[src/rtl/block_spi_master.sv]
// SPI mode-0 master with active-high CS: sends one 16-bit {address, data} frame MSB first
// and shifts SPI_MISO in on each SCK rising edge for read-back.
module block_spi_master #(
    parameter int CLK_DIV = 2,
    parameter int CS_GAP  = 4
) (
    input  logic        clk,
    input  logic        reset,
    input  logic        start,
    input  logic [7:0]  address_in,
    input  logic [7:0]  data_in,
    output logic        busy,
    output logic        done,
    output logic [15:0] rx_data,
    output logic        SPI_SCK,
    output logic        SPI_CS,
    output logic        SPI_MOSI,
    input  logic        SPI_MISO
);

    localparam int MAX_CNT = (CLK_DIV > CS_GAP) ? CLK_DIV : CS_GAP;
    localparam int CW      = $clog2(MAX_CNT) + 1;
    localparam logic [CW-1:0] DIV_LAST = CW'(CLK_DIV - 1);
    localparam logic [CW-1:0] GAP_LAST = CW'(CS_GAP - 1);
    localparam logic [CW-1:0] CNT_ONE  = CW'(1);

    typedef enum logic [2:0] {
        IDLE,
        SETUP,
        SCK_HI,
        SCK_LO,
        GAP
    } state_t;

    state_t          state_reg, state_next;
    logic [CW-1:0]   cnt_reg, cnt_next;
    logic [3:0]      bit_reg, bit_next;
    logic [15:0]     tx_reg, tx_next;
    logic [15:0]     rx_shift_reg, rx_shift_next;
    logic [15:0]     rx_data_reg, rx_data_next;
    logic            sck_reg, sck_next;
    logic            cs_reg, cs_next;
    logic            mosi_reg, mosi_next;
    logic            busy_reg, busy_next;
    logic            done_reg, done_next;

    always_ff @(posedge clk) begin
        if (reset) begin
            state_reg    <= IDLE;
            cnt_reg      <= '0;
            bit_reg      <= '0;
            tx_reg       <= '0;
            rx_shift_reg <= '0;
            rx_data_reg  <= '0;
            sck_reg      <= 1'b0;
            cs_reg       <= 1'b0;
            mosi_reg     <= 1'b0;
            busy_reg     <= 1'b0;
            done_reg     <= 1'b0;
        end else begin
            state_reg    <= state_next;
            cnt_reg      <= cnt_next;
            bit_reg      <= bit_next;
            tx_reg       <= tx_next;
            rx_shift_reg <= rx_shift_next;
            rx_data_reg  <= rx_data_next;
            sck_reg      <= sck_next;
            cs_reg       <= cs_next;
            mosi_reg     <= mosi_next;
            busy_reg     <= busy_next;
            done_reg     <= done_next;
        end
    end

    // Outputs are registered and updated on the transition into each phase,
    // so SCK/CS/MOSI follow the state with no combinational glitches.
    always_comb begin
        state_next    = state_reg;
        cnt_next      = cnt_reg;
        bit_next      = bit_reg;
        tx_next       = tx_reg;
        rx_shift_next = rx_shift_reg;
        rx_data_next  = rx_data_reg;
        sck_next      = sck_reg;
        cs_next       = cs_reg;
        mosi_next     = mosi_reg;
        busy_next     = busy_reg;
        done_next     = 1'b0;

        case (state_reg)
            IDLE: begin
                sck_next  = 1'b0;
                cs_next   = 1'b0;
                mosi_next = 1'b0;
                if (start) begin
                    tx_next    = {address_in, data_in};
                    bit_next   = 4'd15;
                    cnt_next   = '0;
                    state_next = SETUP;
                    cs_next    = 1'b1;
                    mosi_next  = address_in[7];
                    busy_next  = 1'b1;
                end
            end
            SETUP: begin
                if (cnt_reg == DIV_LAST) begin
                    cnt_next      = '0;
                    state_next    = SCK_HI;
                    sck_next      = 1'b1;
                    rx_shift_next = {rx_shift_reg[14:0], SPI_MISO};
                end else begin
                    cnt_next = cnt_reg + CNT_ONE;
                end
            end
            SCK_HI: begin
                if (cnt_reg == DIV_LAST) begin
                    cnt_next   = '0;
                    state_next = SCK_LO;
                    sck_next   = 1'b0;
                    tx_next    = {tx_reg[14:0], 1'b0};
                    mosi_next  = tx_reg[14];
                end else begin
                    cnt_next = cnt_reg + CNT_ONE;
                end
            end
            SCK_LO: begin
                if (cnt_reg == DIV_LAST) begin
                    cnt_next = '0;
                    if (bit_reg == 4'd0) begin
                        state_next = GAP;
                        cs_next    = 1'b0;
                        mosi_next  = 1'b0;
                    end else begin
                        // Sampling MISO on the edge that raises SCK matches the far end's view.
                        bit_next      = bit_reg - 4'd1;
                        state_next    = SCK_HI;
                        sck_next      = 1'b1;
                        rx_shift_next = {rx_shift_reg[14:0], SPI_MISO};
                    end
                end else begin
                    cnt_next = cnt_reg + CNT_ONE;
                end
            end
            GAP: begin
                if (cnt_reg == GAP_LAST) begin
                    cnt_next     = '0;
                    state_next   = IDLE;
                    done_next    = 1'b1;
                    busy_next    = 1'b0;
                    rx_data_next = rx_shift_reg;
                end else begin
                    cnt_next = cnt_reg + CNT_ONE;
                end
            end
            default: begin
                state_next = IDLE;
            end
        endcase
    end

    assign busy     = busy_reg;
    assign done     = done_reg;
    assign rx_data  = rx_data_reg;
    assign SPI_SCK  = sck_reg;
    assign SPI_CS   = cs_reg;
    assign SPI_MOSI = mosi_reg;

endmodule

[config.mk]
export PLATFORM = ihp-sg13g2
export DESIGN_NAME = block_spi_master
export DESIGN_NICKNAME = d
export VERILOG_FILES = /design/src/rtl/block_spi_master.sv
export SDC_FILE = /design/constraint.sdc
export NUM_CORES = 1
export LEC_CHECK = 0
export BUFFER_PORTS_ARGS = -buffer_cell sg13g2_buf_2
export CORE_MARGIN = 18
export CORE_UTILIZATION = 45
export CTS_CLUSTER_SIZE = 5
export DETAILED_ROUTE_END_ITERATION = 7
export PLACE_DENSITY = 0.71
export SYNTH_ARGS = -nofsm -noshare
export SYNTH_HDL_FRONTEND = slang
export SYNTH_SLANG_ARGS = --single-unit
export TNS_END_PERCENT = 20
[constraint.sdc]
create_clock -name clk -period 1.05 [get_ports clk]
set_input_delay 0.1575 -clock clk [delete_from_list [all_inputs] [get_ports clk]]
set_output_delay 0.1575 -clock clk [all_outputs]
set_load 0.02 [all_outputs]
**Word level (Yosys, flattened, before mapping)**

Index checks and enable logic that the tools add are counted.

- Register bits: 62
- Input bits: 20
- Output and inout port bits: 21
- Logic and storage cells: 86

- Add/subtract/negate cells: 2
- Equality and inequality tests: 13
- Mux-type cells: 38
- Bitwise gates (word level): 1
- Reductions and logical operators: 21

Operators with widths:

| kind | number |
|---|---|
| $mux 16 | 3 |
| $pmux 16 s2 | 1 |
| $mux 15 | 2 |
| $pmux 15 s2 | 1 |
| $mux 3 | 9 |
| $pmux 3 s5 | 1 |
| $ne 2x2->1 const B | 7 |
| $mux 1 | 12 |
| $mux 4 | 3 |
| $reduce_and 4->1 | 3 |
| $reduce_and 5->1 | 2 |
| $eq 3x2->1 const B | 3 |
| $pmux 3 s3 | 1 |
| $reduce_and 3->1 | 3 |
| $pmux 4 s2 | 1 |
| $reduce_bool 2->1 | 4 |
| $eq 3x1->1 const B | 2 |
| $reduce_bool 3->1 | 2 |
| $logic_not 4->1 | 1 |
| $pmux 1 s2 | 2 |
| $pmux 1 s4 | 1 |
| $reduce_and 2->1 | 2 |
| $reduce_bool 4->1 | 1 |
| $sub 4x1->4 const B | 1 |
| 7 further kinds | 7 |

**Depth between registers and ports, before layout**

Gate-level depths: netlist (run 1).

- Word-level depth: 4
- Depth in mapped cells: 7
- Depth with buffers taken out: 4

**Worst setup path before layout (run 1)**

No wires, ideal clock.

- Kind: flip-flop to flip-flop
- Start point: register cnt_reg[0]
- End point: register tx_reg[5]
- Library setup time: 0.118 ns
- Arrival time: 0.925 ns
- Required time: 0.932 ns
- Path slack: 0.007 ns
- Stages on the path, launching flop included: 7
- Buffers on the path: 2
- Period minus slack after synthesis: 1.043 ns
- Path through: dfrbpq_1 > nor2b_2 > nand3_1 > a21o_1 > buf_4 > buf_16 > mux2_1

- Cells in the longest elaborated chain, start to end: 3

RTL lines:

| what | line | source |
|---|---|---|
| start, declared | 36 | `logic [CW-1:0] cnt_reg, cnt_next;` |
| start signal, assigned | 62 | `cnt_reg <= cnt_next;` |
| $eq 3x1->1 | 116 | `if (cnt_reg == DIV_LAST) begin` |
| $ne 2x2->1 (no line) | n/a |  |
| $reduce_and 3->1 (no line) | n/a |  |
| end signal, assigned | 64 | `tx_reg <= tx_next;` |
| end, declared | 38 | `logic [15:0] tx_reg, tx_next;` |

No other way between the ends.
A chain may end at the register's enable or synchronous reset.

**Worst setup path after layout (run 1)**

- Start point: register state_reg[0]
- End point: register tx_reg[8]

- Cells in the longest elaborated chain, start to end: 3
- Elaborated cells on any way between the ends: 7
- Classes of those cells: eq/ne (3); mux (1); reduce/logical (3)

RTL lines:

| what | line | source |
|---|---|---|
| start, declared | 35 | `state_t state_reg, state_next;` |
| start signal, assigned | 61 | `state_reg <= state_next;` |
| $eq 3x2->1 / $logic_not 3->1 (equally long branches) | 90 | `case (state_reg)` |
| $ne 2x2->1 (no line) / $reduce_bool 2->1 (equally long branches) | n/a |  |
| $reduce_and 3->1 (no line) | n/a |  |

Several ways; a longest one is shown, not always the timed one.

==> flow_summary.yaml, run 1 <==
status:
  status: "finished with violations"
  violations: "max-fanout violations"
critical_path:
  rr_worst_depth: 6
  crit_path_end_kind: "flop"
  crit_arrival_ns: 1.20
  r2r_setup_slack_ns: 0.06
  required_ns: 1.26
  critPathMaxFanout: 7
  r2r-end: "tx_reg[8]"
  crit_type: "reg2reg"
  reg2reg_from: "state_reg[0]"
  startpoint: "state_reg[0]"
  start_kind: "flop"
cts:
  cts_made_buffers: 17
  htreeDepth: 4
  clk_latency_ns: 0.33
  cts_sinks: 62
  cts_max_path_buffers: 2
  path_clk_slew_ns: 0.03
  cts_tree: "done"
  cts_root_buf: "buf_4"
sta:
  tightest_slew_ns: 0.187
  fmax_mhz: 1010
  finalHoldViolCount: 0
  setup_tns_ns: 0
  drv_fanout: 1
  min_period_ns: 0.993
  finalClockSkew_ns: 0.00408
  fin_crit_sh: 0.946
  slew_headroom: 0.925
  setup-violations-final: 0
  timing.hold.ws_ns: 0.0157
  rsz0062_at_grt: "yes"
  slew_violations: 0
route:
  dr.first_iter.drc_count: 182
  dr.pass1.iters: 4
  antenna_left: 0
  drt-metal2-wl_mm: 5.84
  post_drt_wl_per_cell_um: 20.3
  num_vias: 2651
  drc: 0
  drt_wl_total_mm: 10.2
  wl_metal4_um: 242
  wl_metal3_mm: 4.06
  detail_route.vias_per_cell: 5.30
synthesis:
  yosysUniqueCellTypes: 32
  synth_top_flop_cell: "dfrbpq_1"
  synthesis.area_sq_um: 5890
  seq_area_frac_synth: 0.515
  synth_commonest_cells: "dfrbpq_1 (62), a21oi_1 (45), nand2_1 (38), nor2b_1 (36), mux2_1 (31)"
  ys_top_cells_by_area: "dfrbpq_1 (52%), mux2_1 (9.5%), a21oi_1 (6.9%)"
  synth.most_common_cell: "dfrbpq_1"
  yosysWarnings: 1
  synth_top_cell_area_share: 0.515
  synth.avg_cell_area_sq_um: 17.4
  yosys.area.top_type: "dfrbpq_1"
  synth_seq_cells: 62
  syn_inst: 338
min_path:
  hp-class: "in2reg"
  holdCritStartpoint: "data_in[0]"
  hold_end: "tx_reg[0]"
  min_path_cells: 3
floorplan:
  start_util: 0.457
  design.die.area_sq_um: 22600
  row_count: 30
  pin_count: 41
  coreArea_sq_um: 12900
  taps: 0
  die_x_um: 150
  die_h_um: 150
grt:
  grt_usage: 0.0647
  grt-ovfl-total: 0
  grt_first_pass_wirelength_mm: 16.5
  grt_max_degree: 17
  grt_pass1_vias: 2735
  antenna_found_initial: 0
power:
  switching_power_uw: 950
  pwr-share-seq: 0.590
  p_sw_frac: 0.168
  clkPwrFrac: 0.318
  vdd_drop_max_mv: 15.7
  p_int_mw: 4.71
  p_leak_nw: 379
  combPwrFrac: 0.091
  power.density_nw_per_um2: 761
cells_and_area:
  drive_gt1_frac: 0.188
  fin_nets: 520
  diodes: 0
  syn_to_final_growth_pct: 26.4
  final_core_util: 0.577
placement:
  dp_hpwl_mm: 7.73
  io_buffers: 40
  finalWeightedCongestion: 0.509
run:
  drv_cap: 0
-- cells by family (layout without fill, tap and decap cells) --
| logic type | count (synthesis) | count (layout) | synth area share |
|---|---|---|---|
| other | 1 | 62 | 0.00123 |
| multiplexers | 31 | 31 | 0.0954 |
| AND/OR/NAND/NOR | 133 | 133 | 0.204 |
| buffers and inverters | 36 | 137 | 0.0647 |
| AO/OA/AOI/OAI | 75 | 75 | 0.120 |
| flip-flops | 62 | 62 | 0.515 |
-- worst max-delay path: stages, from the launching register on --
cell,delay (ns)
dfrbpq_2,0.21
or2_2,0.19
buf_8,0.11
buf_1,0.07
o21ai_1,0.09
a21oi_1,0.08
mux2_1,0.12
-- metal layers --
layer / track usage / vias to the layer above / part of all wire
Metal3: 0.0971 / 51 / 0.40
Metal2: 0.169 / 1119 / 0.58
Metal4: 0.000617 / 2 / 0.024
Metal1: - / 1479 / -
Metal5: 0 / - / 0.0011
-- layout make-up --
cell class | count | area (sq um)
Multi-Input combinational cell | 239 | 2480
Clock buffer | 17 | 392
Timing Repair Buffer | 109 | 1020
Sequential cell | 62 | 3050
Tie cell | 62 | 450
Fill cell | 720 | 5450
Inverter | 9 | 49.0
Clock inverter | 2 | 10.9
-- stage by stage --
stage / setup WS (ns) / total power, mW / cells / cell area, sq um
2_1_floorplan: 0.00671 / 3.72 / 399 / 6340
3_3_place_gp: 0.0291 / 3.85 / 474 / 6910
3_5_place_dp: -0.0486 / 3.86 / 474 / 6910
4_1_cts: 0.0101 / 5.67 / 495 / 7340
5_1_grt: -0.0245 / 5.87 / 500 / 7450
6_report: 0.0569 / 5.66 / 500 / 7450
-- how the worst max path moves through the flow --
stage	to	slack, ns	cells after the start
4_1_cts	tx_reg[13]	0.01	5
3_3_place_gp	tx_reg[10]	0.03	5
5_1_grt	rx_data[1]	-0.02	6
3_5_place_dp	tx_reg[8]	-0.05	5
6_report	tx_reg[8]	0.06	6
2_1_floorplan	tx_reg[5]	0.007	6
-- power by group through the flow --
stage	sequential, mW	clock (mW)	combinational, mW
detailed placement	3.37	0	0.485
CTS	3.34	1.84	0.491
floorplan	3.37	0	0.352
global route	3.35	1.95	0.569
global placement	3.37	0	0.475
finish	3.34	1.80	0.517
-- placed cells by master (no fill, tap or decap), types with 4 or more instances in the layout --
cell	n
tiehi	62
dfrbpq_1	57
buf_2	51
buf_1	46
a21oi_1	44
nand2_1	38
nor2b_1	36
mux2_1	31
o21ai_1	25
buf_8	21
nand3_1	19
inv_1	11
buf_4	7
nor2_1	6
nand2b_1	5
nor3_1	5
dfrbpq_2	5
a221oi_1	4
-- what timing repair did --
action                                 in CTS  in global routing
resized for setup                           2                 17
cloned                                      0                  0
hold buffers                                1                  0
setup buffers                               1                  5
endpoints found under the hold margin       1                  0
pin swaps                                   1                  5
setup endpoints to repair                   8                 48
Note: power is estimated with default switching activity, not from simulation.
==> inputs of run 2 (changes only) <==
BUFFER_PORTS_ARGS = default   (was -buffer_cell sg13g2_buf_2)
CORE_ASPECT_RATIO = 1.4   (was default)
DONT_BUFFER_PORTS = 1   (was default)
PLACE_DENSITY = 0.73   (was 0.71)
==> run 2 against run 1 <==
  * The run still ends with max-fanout violations unresolved
  * Wire length rose by 8.2%
  * Critical path type is now in2reg
  * Largest power group unchanged
  * Combinational power fell by 9.9%
  * Global-route usage rose by 0.078 points
  * First-iteration DRC count fell by 20%
==> flow_summary.yaml, run 2 (synthesis gave the netlist of run 1 again) <==
sta:
  slew_headroom: 0.855
  setup-violations-final: 0
  finalHoldViolCount: 0
  slew_violations: 0
  drv_fanout: 3
  setup_tns_ns: 0
  tightest_slew_ns: 0.363
  rsz0062_at_grt: "yes"
  fmax_mhz: 972
  finalClockSkew_ns: 0.00209
  min_period_ns: 1.03
  fin_crit_sh: 0.980
critical_path:
  crit_type: "in2reg"
  required_ns: 1.26
  crit_arrival_ns: 1.24
  crit_path_end_kind: "flop"
  reg2reg_from: "bit_reg[2]"
  start_kind: "input pin"
  critPathMaxFanout: 10
  startpoint: "reset"
cells_and_area:
  final_cell_mix: "tiehi (62), dfrbpq_1 (57), a21oi_1 (45)"
  syn_to_final_growth_pct: 20.5
  diodes: 0
  drive_gt1_frac: 0.105
  fin_nets: 476
  mostFrequentLayoutCell: "tiehi"
power:
  power.density_nw_per_um2: 791
  power_mw: 5.61
  p_leak_nw: 385
  vdd_drop_max_mv: 7.02
status:
  violations: "max-fanout violations"
  status: "finished with violations"
floorplan:
  die_x_um: 133
  row_count: 35
  die_h_um: 171
  taps: 0
  coreArea_sq_um: 12700
  pin_count: 41
  design.die.area_sq_um: 22700
  start_util: 0.464
cts:
  clk_latency_ns: 0.33
  htreeDepth: 4
  cts_root_buf: "buf_4"
  cts_max_path_buffers: 2
  cts_made_buffers: 17
  cts_sinks: 62
  path_clk_slew_ns: 0.03
  cts_tree: "done"
route:
  drc: 0
  drt-metal2-wl_mm: 6.46
  dr.first_iter.drc_count: 145
  antenna_left: 0
  post_drt_wl_per_cell_um: 24.1
  dr.pass1.iters: 4
  wl_metal4_um: 318
  drt_wl_total_mm: 11.0
  detail_route.vias_per_cell: 5.79
  num_vias: 2638
  wl_metal3_mm: 4.20
grt:
  grt-ovfl-total: 0
  grt_usage: 0.0655
  grt_max_degree: 47
  antenna_found_initial: 0
  grt_first_pass_wirelength_mm: 16.2
  grt_pass1_vias: 2557
placement:
  finalWeightedCongestion: 0.464
  dp_hpwl_mm: 7.31
  io_buffers: 0
min_path:
  holdCritStartpoint: "reset"
  hp-class: "in2reg"
run:
  drv_cap: 0
-- run 2: changes by cell type in the layout (fill, tap and decap cells not counted), moves of 2 or more --
cell           delta
buf_1            -10
buf_2            -43
buf_4             +2
buf_8             -4
dlygate4sd3_1    +11
-- run 2: worst max-delay path, stage by stage --
cell and delay, ns:
dlygate4sd3_1 0.45, nor2b_1 0.13, dlygate4sd3_1 0.41, mux2_1 0.09
-- run 2: final timing paths --
| check | to | slack (ns) | depth (start not counted) |
|---|---|---|---|
| worst max-delay path | rx_shift_reg[2] | 0.02 | 4 |
| worst min-delay path | rx_shift_reg[10] | 0.02 | 2 |
| worst max register to register | SPI_MOSI | 0.04 | 5 |
| worst min register to register | rx_data[10] | 0.29 | 2 |
-- run 2: where the power goes --
group          internal (mW)  switching (mW)
logic                  0.221           0.245
clock network           1.15           0.642
registers               3.31          0.0449
total                   4.68           0.932
-- run 2: layout make-up --
type	count	area, sq um
multi-input combinational	239	2480
clock inverter	2	10.9
timing repair buffer	65	670
clock buffer	17	392
inverter	9	49.0
sequential	62	3050
fill	696	5600
tie	62	450
-- run 2: metal layers --
metal / global-route usage / part of all wire / up-vias
Metal5: 0 / 0 / -
Metal3: 0.0881 / 0.38 / 66
Metal1: - / - / 1389
Metal4: 0 / 0.029 / 0
Metal2: 0.187 / 0.59 / 1183
-- run 2: metrics by stage --
step	utilization	hold slack [ns]	std cells	setup WS, ns	instance area [sq um]
CTS	0.538	0.00290	439	0.000379	6840
detailed placement	0.502	0.233	417	-0.0108	6380
global placement	0.502	0.232	417	-0.00856	6380
global route	0.559	0.000991	456	-0.0102	7100
finish	0.559	0.0190	456	0.0207	7100
floorplan	-	0.263	399	0.00671	6340
-- run 2: timing repair --
item	CTS	global route
setup endpoints to repair	19	52
pin swaps	1	3
resized for setup	3	16
endpoints found under the hold margin	31	14
hold buffers	3	9
setup buffers	0	3
==> inputs of run 3 (changes only) <==
CORE_UTILIZATION = 38   (was 45)
PLACE_DENSITY = 0.65   (was 0.73)
==> run 3 against run 2 <==
  * The run ends with negative hold slack, max-fanout violations unresolved
  * Combinational power down 11%
  * Global-route usage is 0.98 points lower
  * Register-to-register slack hardly changed
  * Non-clock buffer count fell by 16
  * Sequential cell count is the same
  * Total power up 23%
==> flow_summary.yaml, run 3 (synthesis gave the netlist of run 1 again) <==
status:
  status: "finished with violations"
  violations: "negative hold slack, max-fanout violations"
cells_and_area:
  fin_nets: 460
  syn_to_final_growth_pct: 23.1
  mostFrequentLayoutCell: "tiehi"
  final_core_util: 0.483
  diodes: 0
  drive_gt1_frac: 0.114
  final_cells: 440
  final_cell_mix: "tiehi (62), dfrbpq_1 (57), a21oi_1 (45)"
route:
  detail_route.vias_per_cell: 5.58
  dr.first_iter.drc_count: 137
  drt_wl_total_mm: 9.79
  num_vias: 2454
  post_drt_wl_per_cell_um: 22.3
  drc: 0
  dr.pass1.iters: 4
  antenna_left: 0
power:
  p_leak_nw: 522
  power.density_nw_per_um2: 951
  vdd_drop_max_mv: 9.43
  power_mw: 6.90
sta:
  min_period_ns: 1.01
  drv_fanout: 1
  rsz0062_at_grt: "yes"
  fin_crit_sh: 0.961
  setup-violations-final: 0
  tightest_slew_ns: 0.171
  finalClockSkew_ns: 0.00995
  slew_headroom: 0.932
  fin_ws_ns: 0.0414
  finalHoldViolCount: 30
  slew_violations: 0
  fmax_mhz: 991
  timing.hold.ws_ns: -0.0745
floorplan:
  pin_count: 41
  taps: 0
  coreArea_sq_um: 15000
  design.die.area_sq_um: 25900
  row_count: 38
  start_util: 0.392
  die_x_um: 141
  die_h_um: 183
grt:
  grt-ovfl-total: 0
  grt_first_pass_wirelength_mm: 15.8
  grt_usage: 0.0557
  antenna_found_initial: 0
  grt_pass1_vias: 2548
  grt_max_degree: 80
cts:
  cts_tree: "done"
  postCtsHoldBufs: 1
  cts_root_buf: "buf_8"
  clk_latency_ns: 0.30
  htreeDepth: 4
  path_clk_slew_ns: 0.03
  cts_sinks: 62
  cts_made_buffers: 17
  cts_max_path_buffers: 2
placement:
  finalWeightedCongestion: 0.467
  dp.cells: 414
  io_buffers: 0
  place_ws_ns: -0.0263
  dp_hpwl_mm: 7.25
critical_path:
  crit_buf_inv: 1
  startpoint: "cnt_reg[2]"
  crit_path_end_kind: "flop"
  crit_arrival_ns: 1.18
  critical_path.endpoint: "rx_shift_reg[5]"
  rr_worst_depth: 5
  cp_num_cells: 5
  r2r_setup_slack_ns: 0.04
  start_kind: "flop"
  crit_type: "reg2reg"
  reg2reg_from: "cnt_reg[2]"
  required_ns: 1.22
  critPathMaxFanout: 8
  slowest_delay_ns: 0.21
  cp_top_family: "simple AND/OR/NAND/NOR gates"
  crit_slowest_cell: "dfrbpq_2"
  r2r-end: "rx_shift_reg[5]"
  cp_cell_sequence: "nand2b_2, nor2_2, and3_2, buf_4, mux2_1"
run:
  drv_cap: 0
min_path:
  hp-class: "in2reg"
==> run 3: per-stage QoR <==
| stage | area [sq um] | setup TNS (ns) |
|---|---|---|
| floorplan | 6340 | 0 |
| global placement | 6390 | -0.00449 |
| detailed placement | 6390 | -0.107 |
| CTS | 7170 | 0 |
| global route | 7250 | -0.100 |
| finish | 7250 | 0 |
==> run 3: worst min-delay path by stage <==
| stage | startpoint | end | cells after the start | slack [ns] |
|---|---|---|---|---|
| floorplan | data_in[0] | tx_reg[0] | 2 | 0.26 |
| global placement | reset | rx_data[7] | 1 | 0.23 |
| detailed placement | reset | rx_data[7] | 1 | 0.24 |
| CTS | reset | rx_data[6] | 1 | -0.07 |
| global route | reset | rx_data[5] | 1 | -0.11 |
| finish | reset | rx_data[0] | 1 | -0.07 |
==> run 3: layout make-up <==
| cell class | count | area, sq um |
|---|---|---|
| fill | 899 | 7780 |
| sequential | 62 | 3050 |
| multi-input combinational | 239 | 2480 |
| clock buffer | 17 | 749 |
| timing repair buffer | 49 | 466 |
| tie | 62 | 450 |
| inverter | 9 | 49.0 |
| clock inverter | 2 | 10.9 |
==> run 3: timing repair <==
action / CTS / global route
pin swaps: 0 / 5
endpoints found under the setup margin: 17 / 58
endpoints found under the hold margin: 31 / 30
setup buffers: 0 / 6
gates resized for setup: 4 / 14
==> run 3: power by group <==
| part | switching, mW | internal, mW |
|---|---|---|
| Sequential | 0.0485 | 3.31 |
| Clock | 0.838 | 2.28 |
| Combinational | 0.207 | 0.209 |
==> run 3: per-layer routing <==
layer,routed length (um),track usage
Metal2,5770,0.154
Metal3,3830,0.0774
Metal4,163,0
Metal5,23,0
==> run 3: worst register-to-register path: cells and delay by family (launching register included) <==
kind	cells	stage delay [ns]
muxes	1	0.17
buffers and inverters	1	0.14
DFF	1	0.21
and+or+nand+nor	3	0.38
